===== src/rtl/muldiv_pkg.sv =====
// Shared encodings and constants for the HI/LO multiply/divide unit.
package muldiv_pkg;

  // Operation select encodings on the op input
  localparam logic [1:0] OP_MULTU = 2'b00;
  localparam logic [1:0] OP_MULT  = 2'b01;
  localparam logic [1:0] OP_DIVU  = 2'b10;
  localparam logic [1:0] OP_DIV   = 2'b11;

  // One shift-add / restoring step per bit of the operands
  localparam int ITER = 32;

  typedef enum logic [1:0] {
    IDLE = 2'd0,
    MUL  = 2'd1,
    DIV  = 2'd2,
    FIX  = 2'd3
  } state_t;

endpackage


===== src/rtl/muldiv_addsub.sv =====
// 33-bit adder/subtractor shared by the multiply and divide iteration steps.
// With sub=1 it computes x - y, and cout=1 means no borrow (x >= y).
module muldiv_addsub (
  input  logic [32:0] x,
  input  logic [32:0] y,
  input  logic        sub,
  output logic [32:0] sum,
  output logic        cout
);

  logic [32:0] y_eff;
  logic [33:0] total;

  // Conditionally invert the second operand bit by bit for subtraction
  genvar gi;
  generate
    for (gi = 0; gi < 33; gi++) begin : g_inv
      assign y_eff[gi] = y[gi] ^ sub;
    end
  endgenerate

  // Two's complement add; the +1 for subtraction enters as carry-in
  assign total = {1'b0, x} + {1'b0, y_eff} + {33'd0, sub};
  assign sum   = total[32:0];
  assign cout  = total[33];

endmodule


===== src/rtl/hilo_muldiv_unit.sv =====
// Iterative multiply/divide unit owning the HI/LO pair. Signed operations run
// on magnitudes and the signs are reapplied in the FIX cycle.
module hilo_muldiv_unit
  import muldiv_pkg::*;
#(
  parameter int WIDTH = 32
) (
  input  logic             clk,
  input  logic             reset,
  input  logic             start,
  input  logic [1:0]       op,
  input  logic [WIDTH-1:0] a,
  input  logic [WIDTH-1:0] b,
  input  logic             write_hi,
  input  logic             write_lo,
  input  logic [WIDTH-1:0] wdata,
  output logic             busy,
  output logic             done,
  output logic [WIDTH-1:0] hi,
  output logic [WIDTH-1:0] lo
);

  state_t             state_reg, state_next;
  logic [4:0]         cnt_reg, cnt_next;

  // Latched operation context
  logic               is_div_reg, is_div_next;
  logic               sign_q_reg, sign_q_next;   // sign of product / quotient
  logic               sign_r_reg, sign_r_next;   // sign of remainder
  logic               div_zero_reg, div_zero_next;
  logic [WIDTH-1:0]   a_orig_reg, a_orig_next;   // raw dividend for divide-by-zero HI
  logic [WIDTH-1:0]   opnd_reg, opnd_next;       // multiplicand or divisor magnitude

  // {acc_hi, acc_lo}: product accumulator, or {remainder, quotient}
  logic [WIDTH-1:0]   acc_hi_reg, acc_hi_next;
  logic [WIDTH-1:0]   acc_lo_reg, acc_lo_next;

  logic [WIDTH-1:0]   hi_reg, hi_next;
  logic [WIDTH-1:0]   lo_reg, lo_next;
  logic               done_reg, done_next;

  // Operand magnitudes for signed ops
  logic [WIDTH-1:0]   abs_a, abs_b;
  assign abs_a = (op[0] && a[WIDTH-1]) ? -a : a;
  assign abs_b = (op[0] && b[WIDTH-1]) ? -b : b;

  // Shared adder: MUL adds multiplicand into acc_hi, DIV trial-subtracts divisor
  logic [WIDTH:0]     as_x, as_y, as_sum;
  logic               as_sub, as_cout;
  logic [WIDTH:0]     rem_shift;
  logic [WIDTH:0]     mul_sum;

  assign rem_shift = {acc_hi_reg, acc_lo_reg[WIDTH-1]};
  assign as_sub    = (state_reg == DIV);
  assign as_x      = as_sub ? rem_shift : {1'b0, acc_hi_reg};
  assign as_y      = {1'b0, opnd_reg};

  muldiv_addsub u_addsub (
    .x    (as_x),
    .y    (as_y),
    .sub  (as_sub),
    .sum  (as_sum),
    .cout (as_cout)
  );

  // Add only when the current multiplier bit is set
  assign mul_sum = acc_lo_reg[0] ? as_sum : {1'b0, acc_hi_reg};

  // Sign restoration applied when the result is written
  logic [2*WIDTH-1:0] prod_mag, prod_fix;
  logic [WIDTH-1:0]   quo_fix, rem_fix;
  assign prod_mag = {acc_hi_reg, acc_lo_reg};
  assign prod_fix = sign_q_reg ? -prod_mag : prod_mag;
  assign quo_fix  = sign_q_reg ? -acc_lo_reg : acc_lo_reg;
  assign rem_fix  = sign_r_reg ? -acc_hi_reg : acc_hi_reg;

  // State and iteration counter register
  always_ff @(posedge clk) begin
    if (!reset) begin
      state_reg <= IDLE;
      cnt_reg   <= '0;
    end else begin
      state_reg <= state_next;
      cnt_reg   <= cnt_next;
    end
  end

  // Next-state logic: accept in IDLE, iterate until the counter hits zero, then FIX
  always_comb begin
    state_next = state_reg;
    cnt_next   = cnt_reg;
    case (state_reg)
      IDLE: begin
        if (start) begin
          state_next = op[1] ? DIV : MUL;
          cnt_next   = 5'(ITER - 1);
        end
      end
      MUL, DIV: begin
        if (cnt_reg == 5'd0) state_next = FIX;
        else                 cnt_next   = cnt_reg - 5'd1;
      end
      FIX:     state_next = IDLE;
      default: state_next = IDLE;
    endcase
  end

  // Datapath and output next values per state
  always_comb begin
    is_div_next   = is_div_reg;
    sign_q_next   = sign_q_reg;
    sign_r_next   = sign_r_reg;
    div_zero_next = div_zero_reg;
    a_orig_next   = a_orig_reg;
    opnd_next     = opnd_reg;
    acc_hi_next   = acc_hi_reg;
    acc_lo_next   = acc_lo_reg;
    hi_next       = hi_reg;
    lo_next       = lo_reg;
    done_next     = 1'b0;
    case (state_reg)
      IDLE: begin
        if (write_hi) hi_next = wdata;
        if (write_lo) lo_next = wdata;
        if (start) begin
          is_div_next   = op[1];
          sign_q_next   = op[0] & (a[WIDTH-1] ^ b[WIDTH-1]);
          sign_r_next   = op[0] & a[WIDTH-1];
          div_zero_next = (b == '0);
          a_orig_next   = a;
          acc_hi_next   = '0;
          acc_lo_next   = op[1] ? abs_a : abs_b;
          opnd_next     = op[1] ? abs_b : abs_a;
        end
      end
      MUL: begin
        acc_hi_next = mul_sum[WIDTH:1];
        acc_lo_next = {mul_sum[0], acc_lo_reg[WIDTH-1:1]};
      end
      DIV: begin
        if (as_cout) begin
          acc_hi_next = as_sum[WIDTH-1:0];
          acc_lo_next = {acc_lo_reg[WIDTH-2:0], 1'b1};
        end else begin
          acc_hi_next = rem_shift[WIDTH-1:0];
          acc_lo_next = {acc_lo_reg[WIDTH-2:0], 1'b0};
        end
      end
      FIX: begin
        done_next = 1'b1;
        if (is_div_reg) begin
          if (div_zero_reg) begin
            hi_next = a_orig_reg;
            lo_next = '1;
          end else begin
            hi_next = rem_fix;
            lo_next = quo_fix;
          end
        end else begin
          hi_next = prod_fix[2*WIDTH-1:WIDTH];
          lo_next = prod_fix[WIDTH-1:0];
        end
      end
      default: ;
    endcase
  end

  // Datapath and output registers
  always_ff @(posedge clk) begin
    if (!reset) begin
      is_div_reg   <= 1'b0;
      sign_q_reg   <= 1'b0;
      sign_r_reg   <= 1'b0;
      div_zero_reg <= 1'b0;
      a_orig_reg   <= '0;
      opnd_reg     <= '0;
      acc_hi_reg   <= '0;
      acc_lo_reg   <= '0;
      hi_reg       <= '0;
      lo_reg       <= '0;
      done_reg     <= 1'b0;
    end else begin
      is_div_reg   <= is_div_next;
      sign_q_reg   <= sign_q_next;
      sign_r_reg   <= sign_r_next;
      div_zero_reg <= div_zero_next;
      a_orig_reg   <= a_orig_next;
      opnd_reg     <= opnd_next;
      acc_hi_reg   <= acc_hi_next;
      acc_lo_reg   <= acc_lo_next;
      hi_reg       <= hi_next;
      lo_reg       <= lo_next;
      done_reg     <= done_next;
    end
  end

  assign busy = (state_reg != IDLE);
  assign done = done_reg;
  assign hi   = hi_reg;
  assign lo   = lo_reg;

endmodule


===== config.mk =====
export PLATFORM = ihp-sg13g2
export DESIGN_NAME = hilo_muldiv_unit
export DESIGN_NICKNAME = d
export VERILOG_FILES = /design/src/rtl/muldiv_pkg.sv /design/src/rtl/muldiv_addsub.sv /design/src/rtl/hilo_muldiv_unit.sv
export SDC_FILE = /design/constraint.sdc
export NUM_CORES = 1
export LEC_CHECK = 0
export BUFFER_PORTS_ARGS = -buffer_cell sg13g2_buf_2
export CAP_MARGIN = 10
export CORE_AREA = 24 24 284 287
export CTS_CLUSTER_SIZE = 6
export DETAILED_ROUTE_END_ITERATION = 10
export DIE_AREA = 0 0 308 311
export PLACE_DENSITY = 0.78
export SLEW_MARGIN = 40
export SYNTH_ARGS = -nofsm -noshare
export SYNTH_HDL_FRONTEND = slang
export SYNTH_SLANG_ARGS = --single-unit

===== constraint.sdc =====
create_clock -name clk -period 3.7 [get_ports clk]
set_input_delay 0.185 -clock clk [delete_from_list [all_inputs] [get_ports clk]]
set_output_delay 0.185 -clock clk [all_outputs]
set_load 0.1 [all_outputs]

# After elaboration in Yosys (flattened, before gate mapping)
# Cells that the tools add are included.
# totals
register_bits,204
output_inout_bits,66
wordCells,111
# op_classes
n_addsub,8
eq_ne,8
n_mux,31
bitwise,35
reduce_logical,16
# ops
op,n
$mux W32,15
$pmux W32 S3,2
$neg A32 Y32,4
$pmux W32 S2,2
$mux W33,2
$mux W64,1
$neg A64 Y64,1
$add A33 B33 Y34,1
$add A34 B1 Y34,1
$xor A1 B1 Y1,33
$logic_not A32 Y1,1
$mux W5,2
$ne A2 B2 Y1 const B,5
$pmux W5 S2,1
$reduce_and A2 Y1,5
$mux W2,3
$pmux W2 S3,1
$reduce_bool A2 Y1,3
$logic_not A5 Y1,1
$sub A5 B1 Y5 const B,1
$eq A2 B2 Y1 const B,2
$reduce_and A3 Y1,1
$reduce_bool A3 Y1,1
$and A1 B1 Y1,2
other kinds (5),7

# Depth between registers and ports, before layout
# Gate-level depths: netlist of the first run.
# depth
depth_word,6
depth_mapped,21

# By module
# A second synthesis of the first run with hierarchy kept.
# unflattened
hier_cells,2759
area_unflattened_um2,35346.1
# modules_own_cells
module,instances,cells_each,area_per_inst_um2
hilo_muldiv_unit,1,2082,28416.3
muldiv_addsub,1,677,6929.8

# Least setup slack after synthesis of the first run
# No wires, ideal clock.
# synth_path
kind,reg2reg
start,reg acc_lo_reg[1]
end,reg hi_reg[23] (netlist: hi[23])
setup_time_ns,0.138
t_arrival_ns,2.303
slack_ns,1.259
path_stages_with_launch,21
synth_period_minus_slack_ns,2.441
cell_sequence,dfrbpq_1 -> buf_8 -> or4_1 -> buf_4 -> nor4_2 -> and4_1 -> and4_1 -> buf_2 -> and2_1 -> nand3_1 -> buf_4 -> nand2b_2 -> or3_1 -> buf_2 -> buf_8 -> or2_1 -> buf_4 -> o21ai_1 -> xnor2_1 -> nand2_1 -> a221oi_1
# synth_via
elab_chain_cells,4
# synth_rtl
item,line_no,rtl
"start, declared",hilo_muldiv_unit.sv:36,"logic [WIDTH-1:0] acc_lo_reg, acc_lo_next;"
"start signal, assigned",hilo_muldiv_unit.sv:190,acc_lo_reg <= acc_lo_next;
$neg A64 Y64,hilo_muldiv_unit.sv:73,assign prod_fix = sign_q_reg ? -prod_mag : prod_mag;
$mux W64,hilo_muldiv_unit.sv:73,
$mux W32,hilo_muldiv_unit.sv:151,if (is_div_reg) begin
$pmux W32 S2,hilo_muldiv_unit.sv:121,case (state_reg)
"end signal, assigned",hilo_muldiv_unit.sv:191,hi_reg <= hi_next;
"end, declared",hilo_muldiv_unit.sv:38,"logic [WIDTH-1:0] hi_reg, hi_next;"
# Every way passes these cells.
# A chain may end at the register's enable or synchronous reset.

# Worst setup path in the final report of the first run
# layout_path
start,reg state_reg[1]
end,reg acc_hi_reg[29]
# layout_via
elab_chain_cells,6
word_cells_on_any_way,44
# layout_rtl
item,line_no,rtl
"start, declared",hilo_muldiv_unit.sv:23,"state_t state_reg, state_next;"
"start signal, assigned",hilo_muldiv_unit.sv:83,state_reg <= state_next;
$eq A2 B2 Y1,"hilo_muldiv_unit.sv:54, hilo_muldiv_unit.sv:121",
$mux W33 / $xor A1 B1 Y1 (equally long branches),"hilo_muldiv_unit.sv:55, muldiv_addsub.sv:18",
$add A33 B33 Y34,muldiv_addsub.sv:23,"assign total = {1'b0, x} + {1'b0, y_eff} + {33'd0, sub};"
$add A34 B1 Y34,muldiv_addsub.sv:23,
$mux W32 / $mux W33 (equally long branches),"hilo_muldiv_unit.sv:141, hilo_muldiv_unit.sv:67",
$pmux W32 S3,hilo_muldiv_unit.sv:121,
"end signal, assigned",hilo_muldiv_unit.sv:189,acc_hi_reg <= acc_hi_next;
"end, declared",hilo_muldiv_unit.sv:35,"logic [WIDTH-1:0] acc_hi_reg, acc_hi_next;"
# Parallel ways exist; a longest one is shown, timed or not.

==> flow_summary.toml, run 1 <==
[min_path]
whs_path_depth = 3
hp-class = "in2reg"

[sta]
finalHoldViolations = 0
final-setup-viol-count = 0
relSlewSlack_pct = 73.4
slew_viol_final = 0
finalSetupTns_ns = 0
drv_fanout = 0
rsz0062_at_grt = "no"
finalCriticalPeriod_ns = 3.23
worstMarginPinSlew_ns = 0.668
layout_worst_path_cycle_share_pct = 87.2
fin_skew_ns = 0.0157
hold_ws_ns = 0.0841
max_freq_mhz = 310

[die]
rows = 68
die_area_sq_um = 95800
fp.dieH_um = 311
fp.coreArea_sq_um = 66700
start_util_pct = 51.0
taps = 0
io_pins = 169
die_w_um = 308

[clock_tree]
cts.reportedPaths.clkPinSlew_ns = 0.03
h-tree-depth = 3
clock_sinks = 204
cts_hold_buf = 0
cts_made_buffers = 43
insertion_delay_ns = 0.31
root_buffer = "buf_8"
cts_tree = "done"
clock_path_buffers = 3
ctsResizeCount = 0
post-cts-setup-buffers = 0

[routing]
wl_metal2_um = 42000
routed.top_layer = "Metal5"
routed_via_density = 6.81
wire_per_inst_um = 32.3
route.metal4.wl_um = 9310
drt_iter0_markers = 1825
wl_metal3_um = 46000
dr.pass1.iters = 5
ant_nets = 0
vias = 20700
wl_um = 98100
post-route-drc-count = 0

[cells_and_area]
num_antenna_cells = 0
fin_nets = 3141
final-seq-area_sq_um = 9990
multi_input_area_sq_um = 20700
drive_gt1_share_pct = 7.53
layout_common_cells = "nand2_1, o21ai_1, buf_1"
layout_commonest_cell = "nand2_1"
fillers = 3763
area_growth_pct = 12.6

[flow_run]
maxCapViolations = 0

[global_routing]
gr-usage-all-layers_pct = 13.0
overflow = 0
grt_pass1_wl_um = 145000
grt_pass1_vias = 19700
antenna_found_initial = 0
grt_max_degree = 9

[setup_path]
worstSetupEndpointType = "flip-flop"
startpoint = "state_reg[1]$_SDFFE_PN0P_"
path_max_fanout = 8
crit_end = "acc_hi_reg[29]$_SDFFE_PN0P_"
path_class = "reg2reg"
critPathArrivalTime_ns = 3.41
r2r_slack_ns = 0.47
start_kind = "flip-flop"
rr_endpoint = "acc_hi_reg[29]$_SDFFE_PN0P_"
crit_required_ns = 3.89
worst_r2r_startpoint = "state_reg[1]$_SDFFE_PN0P_"
r2r_cells = 18

[run_status]
status = "complete, no violations"

[synthesis]
ys.flop_type = "dfrbpq_1"
syn_inst = 2679
synth_cell_type_count = 33
ys_warn_count = 1
ys_seq_elements = 204
synthMuxAreaShare_pct = 5.49
synth-simple-area-share_pct = 23.8
synth_xor_area_share_pct = 9.47
synth_compound_gate_area_share_pct = 22.0
yosysSeqAreaShare_pct = 29.4
synth_comb_area_leader = "simple AND/OR/NAND/NOR gates"
syn_avg_cell_area_sq_um = 12.7
syn_area_sq_um = 34000

[placement]
numPortBuffers = 168
hpwl_um = 81500
gp_congestion = 0.598

[power]
p_leak_nw = 1960
cellPowerDensity_nw_per_um2 = 297
irDropWorstVdd_mv = 6.82
## metal layers
layer,global-route usage (%),up-vias
Metal1,-,9750
Metal2,29.4,9469
Metal3,22.0,1419
Metal4,1.06,81
Metal5,0.104,-
## kinds of logic after synthesis
| family | after synthesis |
|---|---|
| buf+inv | 444 |
| mux | 103 |
| other cells | 1 |
| simple gates | 957 |
| flops | 204 |
| compound gates | 748 |
| xor+xnor | 222 |
## report_power, final
| group | internal, mW | switching (mW) |
|---|---|---|
| Clock | 1.74 | 0.806 |
| Sequential | 3.69 | 0.409 |
| Combinational | 1.53 | 3.21 |
## critical path: stages (launching register included)
cell,delay [ns]
dfrbpq_1,0.22
buf_1,0.13
nand2b_1,0.09
buf_1,0.18
buf_1,0.18
buf_1,0.14
buf_1,0.12
buf_1,0.14
o21ai_1,0.08
a21o_1,0.15
a21o_1,0.11
a22oi_1,0.18
nand3b_1,0.16
a221oi_1,0.36
mux2_1,0.24
nor4_1,0.29
mux2_1,0.17
a221oi_1,0.08
nor2_1,0.08
## Yosys cell counts (3+ instances only)
cell type	count	share of area [%]
nor2_1	229	4.9
or2_1	39	1.0
a221oi_1	98	4.2
nor4_2	6	0.38
and3_1	11	0.41
nor4_1	15	0.48
nor2b_1	48	1.3
and4_1	7	0.30
buf_8	6	0.42
nand4_1	21	0.67
nand3b_1	20	0.75
xnor2_1	148	6.3
buf_1	290	6.2
nor3_1	33	0.88
a21o_1	19	0.71
o21ai_1	319	8.5
a21oi_1	259	6.9
mux2_1	103	5.5
buf_4	22	0.94
nand3_1	76	2.0
nand2_1	321	6.8
buf_2	34	0.91
xor2_1	74	3.2
or3_1	13	0.49
dfrbpq_1	204	29
inv_1	92	1.5
a22oi_1	53	1.7
and2_1	35	0.93
nand2b_1	73	1.9
nor3_2	3	0.14
or4_1	6	0.26
## cell type report
class / count / share of cell area (%)
multi-input combinational: 2030 / 53.9
sequential: 204 / 26.1
timing repair buffer: 463 / 9.57
clock buffer: 49 / 5.29
tie: 204 / 3.86
inverter: 92 / 1.31
## stage by stage
step / area, sq um / power (mW) / instances / util (%) / setup slack [ns]
finish: 38300 / 11.4 / 3042 / 57.4 / 0.474
global route: 38300 / 11.8 / 3042 / 57.4 / 0.233
CTS: 38300 / 11.2 / 3042 / 57.4 / 0.596
detailed placement: 36300 / 8.68 / 2993 / 54.4 / 0.611
global placement: 36300 / 8.56 / 2993 / 54.4 / 0.730
floorplan: 35500 / 7.55 / 2882 / - / 1.26
## worst min-delay path by stage
stage                                           from                           to  slack, ns
final                                          a[30]  a_orig_reg[30]$_SDFFE_PN0P_       0.08
after global routing                           a[30]  a_orig_reg[30]$_SDFFE_PN0P_       0.04
after CTS                                      a[30]  a_orig_reg[30]$_SDFFE_PN0P_       0.05
after detailed placement   opnd_reg[18]$_SDFFE_PN0P_    opnd_reg[18]$_SDFFE_PN0P_       0.29
after global placement     opnd_reg[18]$_SDFFE_PN0P_    opnd_reg[18]$_SDFFE_PN0P_       0.28
after floorplan           a_orig_reg[2]$_SDFFE_PN0P_   a_orig_reg[2]$_SDFFE_PN0P_       0.28
No activity file was read; power rests on OpenSTA's default activity.
==> run 2, diff against run 1 <==
CTS_BUF_LIST = sg13g2_buf_8   (was default)
==> flow_summary.toml, run 2 (synthesis results as in run 1) <==
[run_status]
status = "complete, no violations"

[setup_path]
max_stage_delay_ns = 0.25
worst_r2r_startpoint = "state_reg[1]$_SDFFE_PN0P_"
start_kind = "flip-flop"
worstSetupEndpointType = "flip-flop"
cp_cell_sequence = "buf_1, nor2b_1, buf_1, buf_1, a221oi_1, a221oi_1, buf_1, a21o_1, a21oi_1, a21o_1, a21o_1, a21oi_1, buf_2, buf_2, buf_1, nand2_1, o21ai_1, nand2_1, a21oi_1"
cpMaxStageDelayCell = "dfrbpq_1"
r2r_cells = 19
critPathBufInv = 7
critPathArrivalTime_ns = 3.34
cp_top_family = "compound AO/OA/AOI/OAI gates"
rr_endpoint = "acc_hi_reg[13]$_SDFFE_PN0P_"
path_max_fanout = 8
path_class = "reg2reg"
r2r_slack_ns = 0.52
cp_common_cell = "buf_1"
crit_required_ns = 3.87

[routing]
wl_metal3_um = 46000
vias = 20700
post-route-drc-count = 0
wl_metal2_um = 41200
dr.pass1.iters = 5
wire_per_inst_um = 31.9
route.metal4.wl_um = 9280
routed_via_density = 6.80
drt_iter0_markers = 1735
wl_um = 97200
ant_nets = 0

[cells_and_area]
layout_common_cells = "nand2_1, o21ai_1, buf_1"
design_area_sq_um = 37500
final-seq-area_sq_um = 9990
multi_input_area_sq_um = 20700
area_growth_pct = 10.1
drive_gt1_share_pct = 7.55
fin_nets = 3142
fillers = 3849
num_antenna_cells = 0
layout_commonest_cell = "nand2_1"
final_cells = 3045
final_core_util_pct = 56.2

[sta]
finalSetupTns_ns = 0
finalCriticalPeriod_ns = 3.18
layout_worst_path_cycle_share_pct = 85.8
max_freq_mhz = 315
drv_fanout = 0
rsz0062_at_grt = "no"
worstMarginPinSlew_ns = 0.640
slew_viol_final = 0
relSlewSlack_pct = 74.5
finalHoldViolations = 0
fin_skew_ns = 0.0206
final-setup-viol-count = 0

[placement]
gp_congestion = 0.598
numPortBuffers = 168
placed_area_sq_um = 36300
hpwl_um = 81500
dp_cells = 2993

[clock_tree]
post-cts-setup-buffers = 0
ctsResizeCount = 0
cts.reportedPaths.clkPinSlew_ns = 0.03
root_buffer = "buf_8"
cts_made_buffers = 44
cts_tree = "done"
insertion_delay_ns = 0.30
clock_path_buffers = 3
cts_hold_buf = 0
h-tree-depth = 3
clock_sinks = 204

[die]
fp.dieH_um = 311
fp.coreArea_sq_um = 66700
die_area_sq_um = 95800
die_w_um = 308
start_util_pct = 51.0
rows = 68
taps = 0
io_pins = 169

[power]
p_leak_nw = 1980
p_comb_share_pct = 45.1
irDropWorstVdd_mv = 5.41
pwr-share-seq_pct = 39.1
internal-power_mw = 6.18
swShare_pct = 40.8
cellPowerDensity_nw_per_um2 = 279
p_sw_mw = 4.27
clockPowerShare_pct = 15.8

[min_path]
hp-class = "in2reg"
min_from = "a[30]"
hold_end = "a_orig_reg[30]$_SDFFE_PN0P_"
whs_path_depth = 3

[global_routing]
grt_pass1_wl_um = 144000
overflow = 0
antenna_found_initial = 0
grt_pass1_vias = 19700
gr-usage-all-layers_pct = 12.9
grt_max_degree = 9

[flow_run]
maxCapViolations = 0
==> run 2: metal layers <==
layer	vias up	global-route usage (%)	part of all wire, %
Metal1	9756	-	-
Metal2	9453	29.0	42
Metal3	1419	22.0	47
Metal4	65	1.12	9.5
Metal5	-	0.101	0.74
==> run 2: worst max-delay path by stage <==
stage,startpoint,to,cells past startpoint
2_1_floorplan,acc_lo_reg[1]$_SDFFE_PN0P_,hi[23]$_SDFFE_PN0P_,20
3_3_place_gp,acc_lo_reg[2]$_SDFFE_PN0P_,hi[31]$_SDFFE_PN0P_,13
3_5_place_dp,state_reg[1]$_SDFFE_PN0P_,acc_hi_reg[13]$_SDFFE_PN0P_,19
4_1_cts,state_reg[1]$_SDFFE_PN0P_,acc_hi_reg[13]$_SDFFE_PN0P_,19
5_1_grt,state_reg[1]$_SDFFE_PN0P_,acc_hi_reg[13]$_SDFFE_PN0P_,20
6_report,state_reg[1]$_SDFFE_PN0P_,acc_hi_reg[13]$_SDFFE_PN0P_,19
==> run 2: cell type report <==
cell class / count / share of cell area (%)
multi-input cells: 2030 / 55.1
flip-flops and latches: 204 / 26.7
repair buffers: 463 / 9.79
tie cells: 204 / 3.95
clock buffers: 49 / 3.08
inverters: 92 / 1.34
clock inverters: 3 / 0.0581
==> run 2: per-stage QoR <==
step | power, mW | hold slack [ns] | setup slack, ns
floorplan | 7.55 | 0.276 | 1.26
global placement | 8.56 | 0.283 | 0.730
detailed placement | 8.68 | 0.290 | 0.611
CTS | 10.3 | 0.0699 | 0.595
global route | 10.9 | 0.0587 | 0.235
finish | 10.5 | 0.101 | 0.524
==> run 2: power by group through the flow <==
stage	combinational (mW)	clock, mW	sequential (mW)
after global routing	5.06	1.73	4.13
after global placement	4.47	0	4.08
after detailed placement	4.58	0	4.10
after CTS	4.60	1.64	4.08
after floorplan	3.17	0	4.38
final	4.71	1.65	4.09
==> run 2: worst reg2reg max path: stages, from the launching register on <==
cell	delay, ns
dfrbpq_1	0.25
buf_1	0.16
nor2b_1	0.18
buf_1	0.18
buf_1	0.18
a221oi_1	0.10
a221oi_1	0.20
buf_1	0.19
a21o_1	0.16
a21oi_1	0.15
a21o_1	0.19
a21o_1	0.13
a21oi_1	0.22
buf_2	0.22
buf_2	0.16
buf_1	0.13
nand2_1	0.07
o21ai_1	0.05
nand2_1	0.07
a21oi_1	0.07
==> run 3, diff against run 2 <==
PLACE_DENSITY = 0.69   (was 0.78)
==> flow_summary.toml, run 3 (synthesis results as in run 1) <==
[run_status]
status = "complete, no violations"

[clock_tree]
post-cts-setup-buffers = 0
h-tree-depth = 3
ctsResizeCount = 0
insertion_delay_ns = 0.30
clock_sinks = 204
cts_hold_buf = 0
cts_tree = "done"
cts.reportedPaths.clkPinSlew_ns = 0.03
cts_made_buffers = 43
clock_path_buffers = 3
root_buffer = "buf_8"

[routing]
dr.pass1.iters = 5
wl_um = 96500
drt_iter0_markers = 1738
wl_metal2_um = 42400
routed.top_layer = "Metal5"
wl_metal3_um = 46400
routed_via_density = 6.61
vias = 20100
route.metal4.wl_um = 7480
post-route-drc-count = 0
ant_nets = 0
wire_per_inst_um = 31.7

[setup_path]
worst_r2r_startpoint = "acc_lo_reg[1]$_SDFFE_PN0P_"
worstSetupEndpointType = "flip-flop"
critPathArrivalTime_ns = 3.38
r2r_cells = 13
path_max_fanout = 7
path_class = "reg2reg"
rr_endpoint = "hi[31]$_SDFFE_PN0P_"
start_kind = "flip-flop"
crit_required_ns = 3.86
r2r_slack_ns = 0.48

[cells_and_area]
drive_gt1_share_pct = 7.69
final-seq-area_sq_um = 9990
num_antenna_cells = 0
fin_nets = 3140
fillers = 3905
final_core_util_pct = 56.1
multi_input_area_sq_um = 20700
layout_commonest_cell = "nand2_1"
area_growth_pct = 10.1
layout_common_cells = "nand2_1, o21ai_1, buf_1"

[power]
cellPowerDensity_nw_per_um2 = 278
irDropWorstVdd_mv = 6.95
p_leak_nw = 1980

[die]
rows = 68
start_util_pct = 51.0
die_area_sq_um = 95800
die_w_um = 308
fp.coreArea_sq_um = 66700
fp.dieH_um = 311
taps = 0
io_pins = 169

[placement]
numPortBuffers = 168
hpwl_um = 81200
gp_congestion = 0.636

[sta]
rsz0062_at_grt = "no"
finalHoldViolations = 0
finalCriticalPeriod_ns = 3.22
finalSetupTns_ns = 0
worstMarginPinSlew_ns = 0.652
slew_viol_final = 0
layout_worst_path_cycle_share_pct = 87.1
relSlewSlack_pct = 74.0
drv_fanout = 0
final-setup-viol-count = 0
fin_skew_ns = 0.0217
max_freq_mhz = 310

[min_path]
hold_end = "a_orig_reg[4]$_SDFFE_PN0P_"
hp-class = "in2reg"
min_from = "a[4]"
whs_path_depth = 3

[global_routing]
grt_max_degree = 9
antenna_found_initial = 0
grt_pass1_wl_um = 142000
overflow = 0
grt_pass1_vias = 19500
gr-usage-all-layers_pct = 12.8

[flow_run]
maxCapViolations = 0
[run 3: changes by cell type in the layout (fill, tap and decap cells not counted)]
cell,before,now
inv_4,1,0
buf_2,170,175
inv_1,94,92
buf_1,293,287
[run 3: where the power goes]
| group | switching [mW] | internal [mW] | total [mW] |
|---|---|---|---|
| Sequential | 0.386 | 3.68 | 4.07 |
| Combinational | 3.18 | 1.53 | 4.71 |
| Clock | 0.666 | 0.972 | 1.64 |
| Total | 4.23 | 6.19 | 10.4 |
[run 3: per-layer routing]
metal	vias up	GRT usage [%]
Metal1	9750	-
Metal4	36	1.22
Metal2	9375	28.4
Metal3	955	22.3
Metal5	-	0
[run 3: stage by stage]
step                hold slack (ns)  setup slack (ns)  area [sq um]  power, mW  cells
floorplan                     0.276              1.26         35500       7.55   2882
global placement              0.282             0.655         36300       8.61   2992
detailed placement            0.292             0.586         36300       8.70   2992
CTS                          0.0656             0.544         37500       10.3   3041
global route                 0.0806             0.230         37500       10.9   3041
finish                        0.102             0.478         37500       10.4   3041
[run 3: worst max path at each step]
stage | from | depth (start not counted) | to | slack (ns)
after floorplan | acc_lo_reg[1]$_SDFFE_PN0P_ | 20 | hi[23]$_SDFFE_PN0P_ | 1.26
after global placement | state_reg[0]$_SDFFE_PN0P_ | 19 | acc_hi_reg[29]$_SDFFE_PN0P_ | 0.66
after detailed placement | state_reg[0]$_SDFFE_PN0P_ | 19 | acc_hi_reg[29]$_SDFFE_PN0P_ | 0.59
after CTS | acc_lo_reg[1]$_SDFFE_PN0P_ | 13 | hi[31]$_SDFFE_PN0P_ | 0.54
after global routing | state_reg[0]$_SDFFE_PN0P_ | 19 | acc_hi_reg[29]$_SDFFE_PN0P_ | 0.23
final | acc_lo_reg[1]$_SDFFE_PN0P_ | 13 | hi[31]$_SDFFE_PN0P_ | 0.48
[run 3: worst max-delay path: stages, from the launching register on]
cell      delay, ns
dfrbpq_1       0.23
or4_1          0.30
nor4_2         0.21
and4_1         0.24
and4_1         0.21
and2_1         0.12
nand3_1        0.17
nand2b_2       0.17
nor3_1         0.52
nand3_1        0.33
o21ai_1        0.18
xnor2_1        0.10
o21ai_1        0.17
nor2b_1        0.15
[run 3: final cells by class]
cell class / instances / share of cell area [%]
timing repair buffer: 462 / 9.80
multi-input combinational: 2030 / 55.1
tie: 204 / 3.95
inverter: 92 / 1.34
clock buffer: 49 / 3.09
sequential: 204 / 26.7
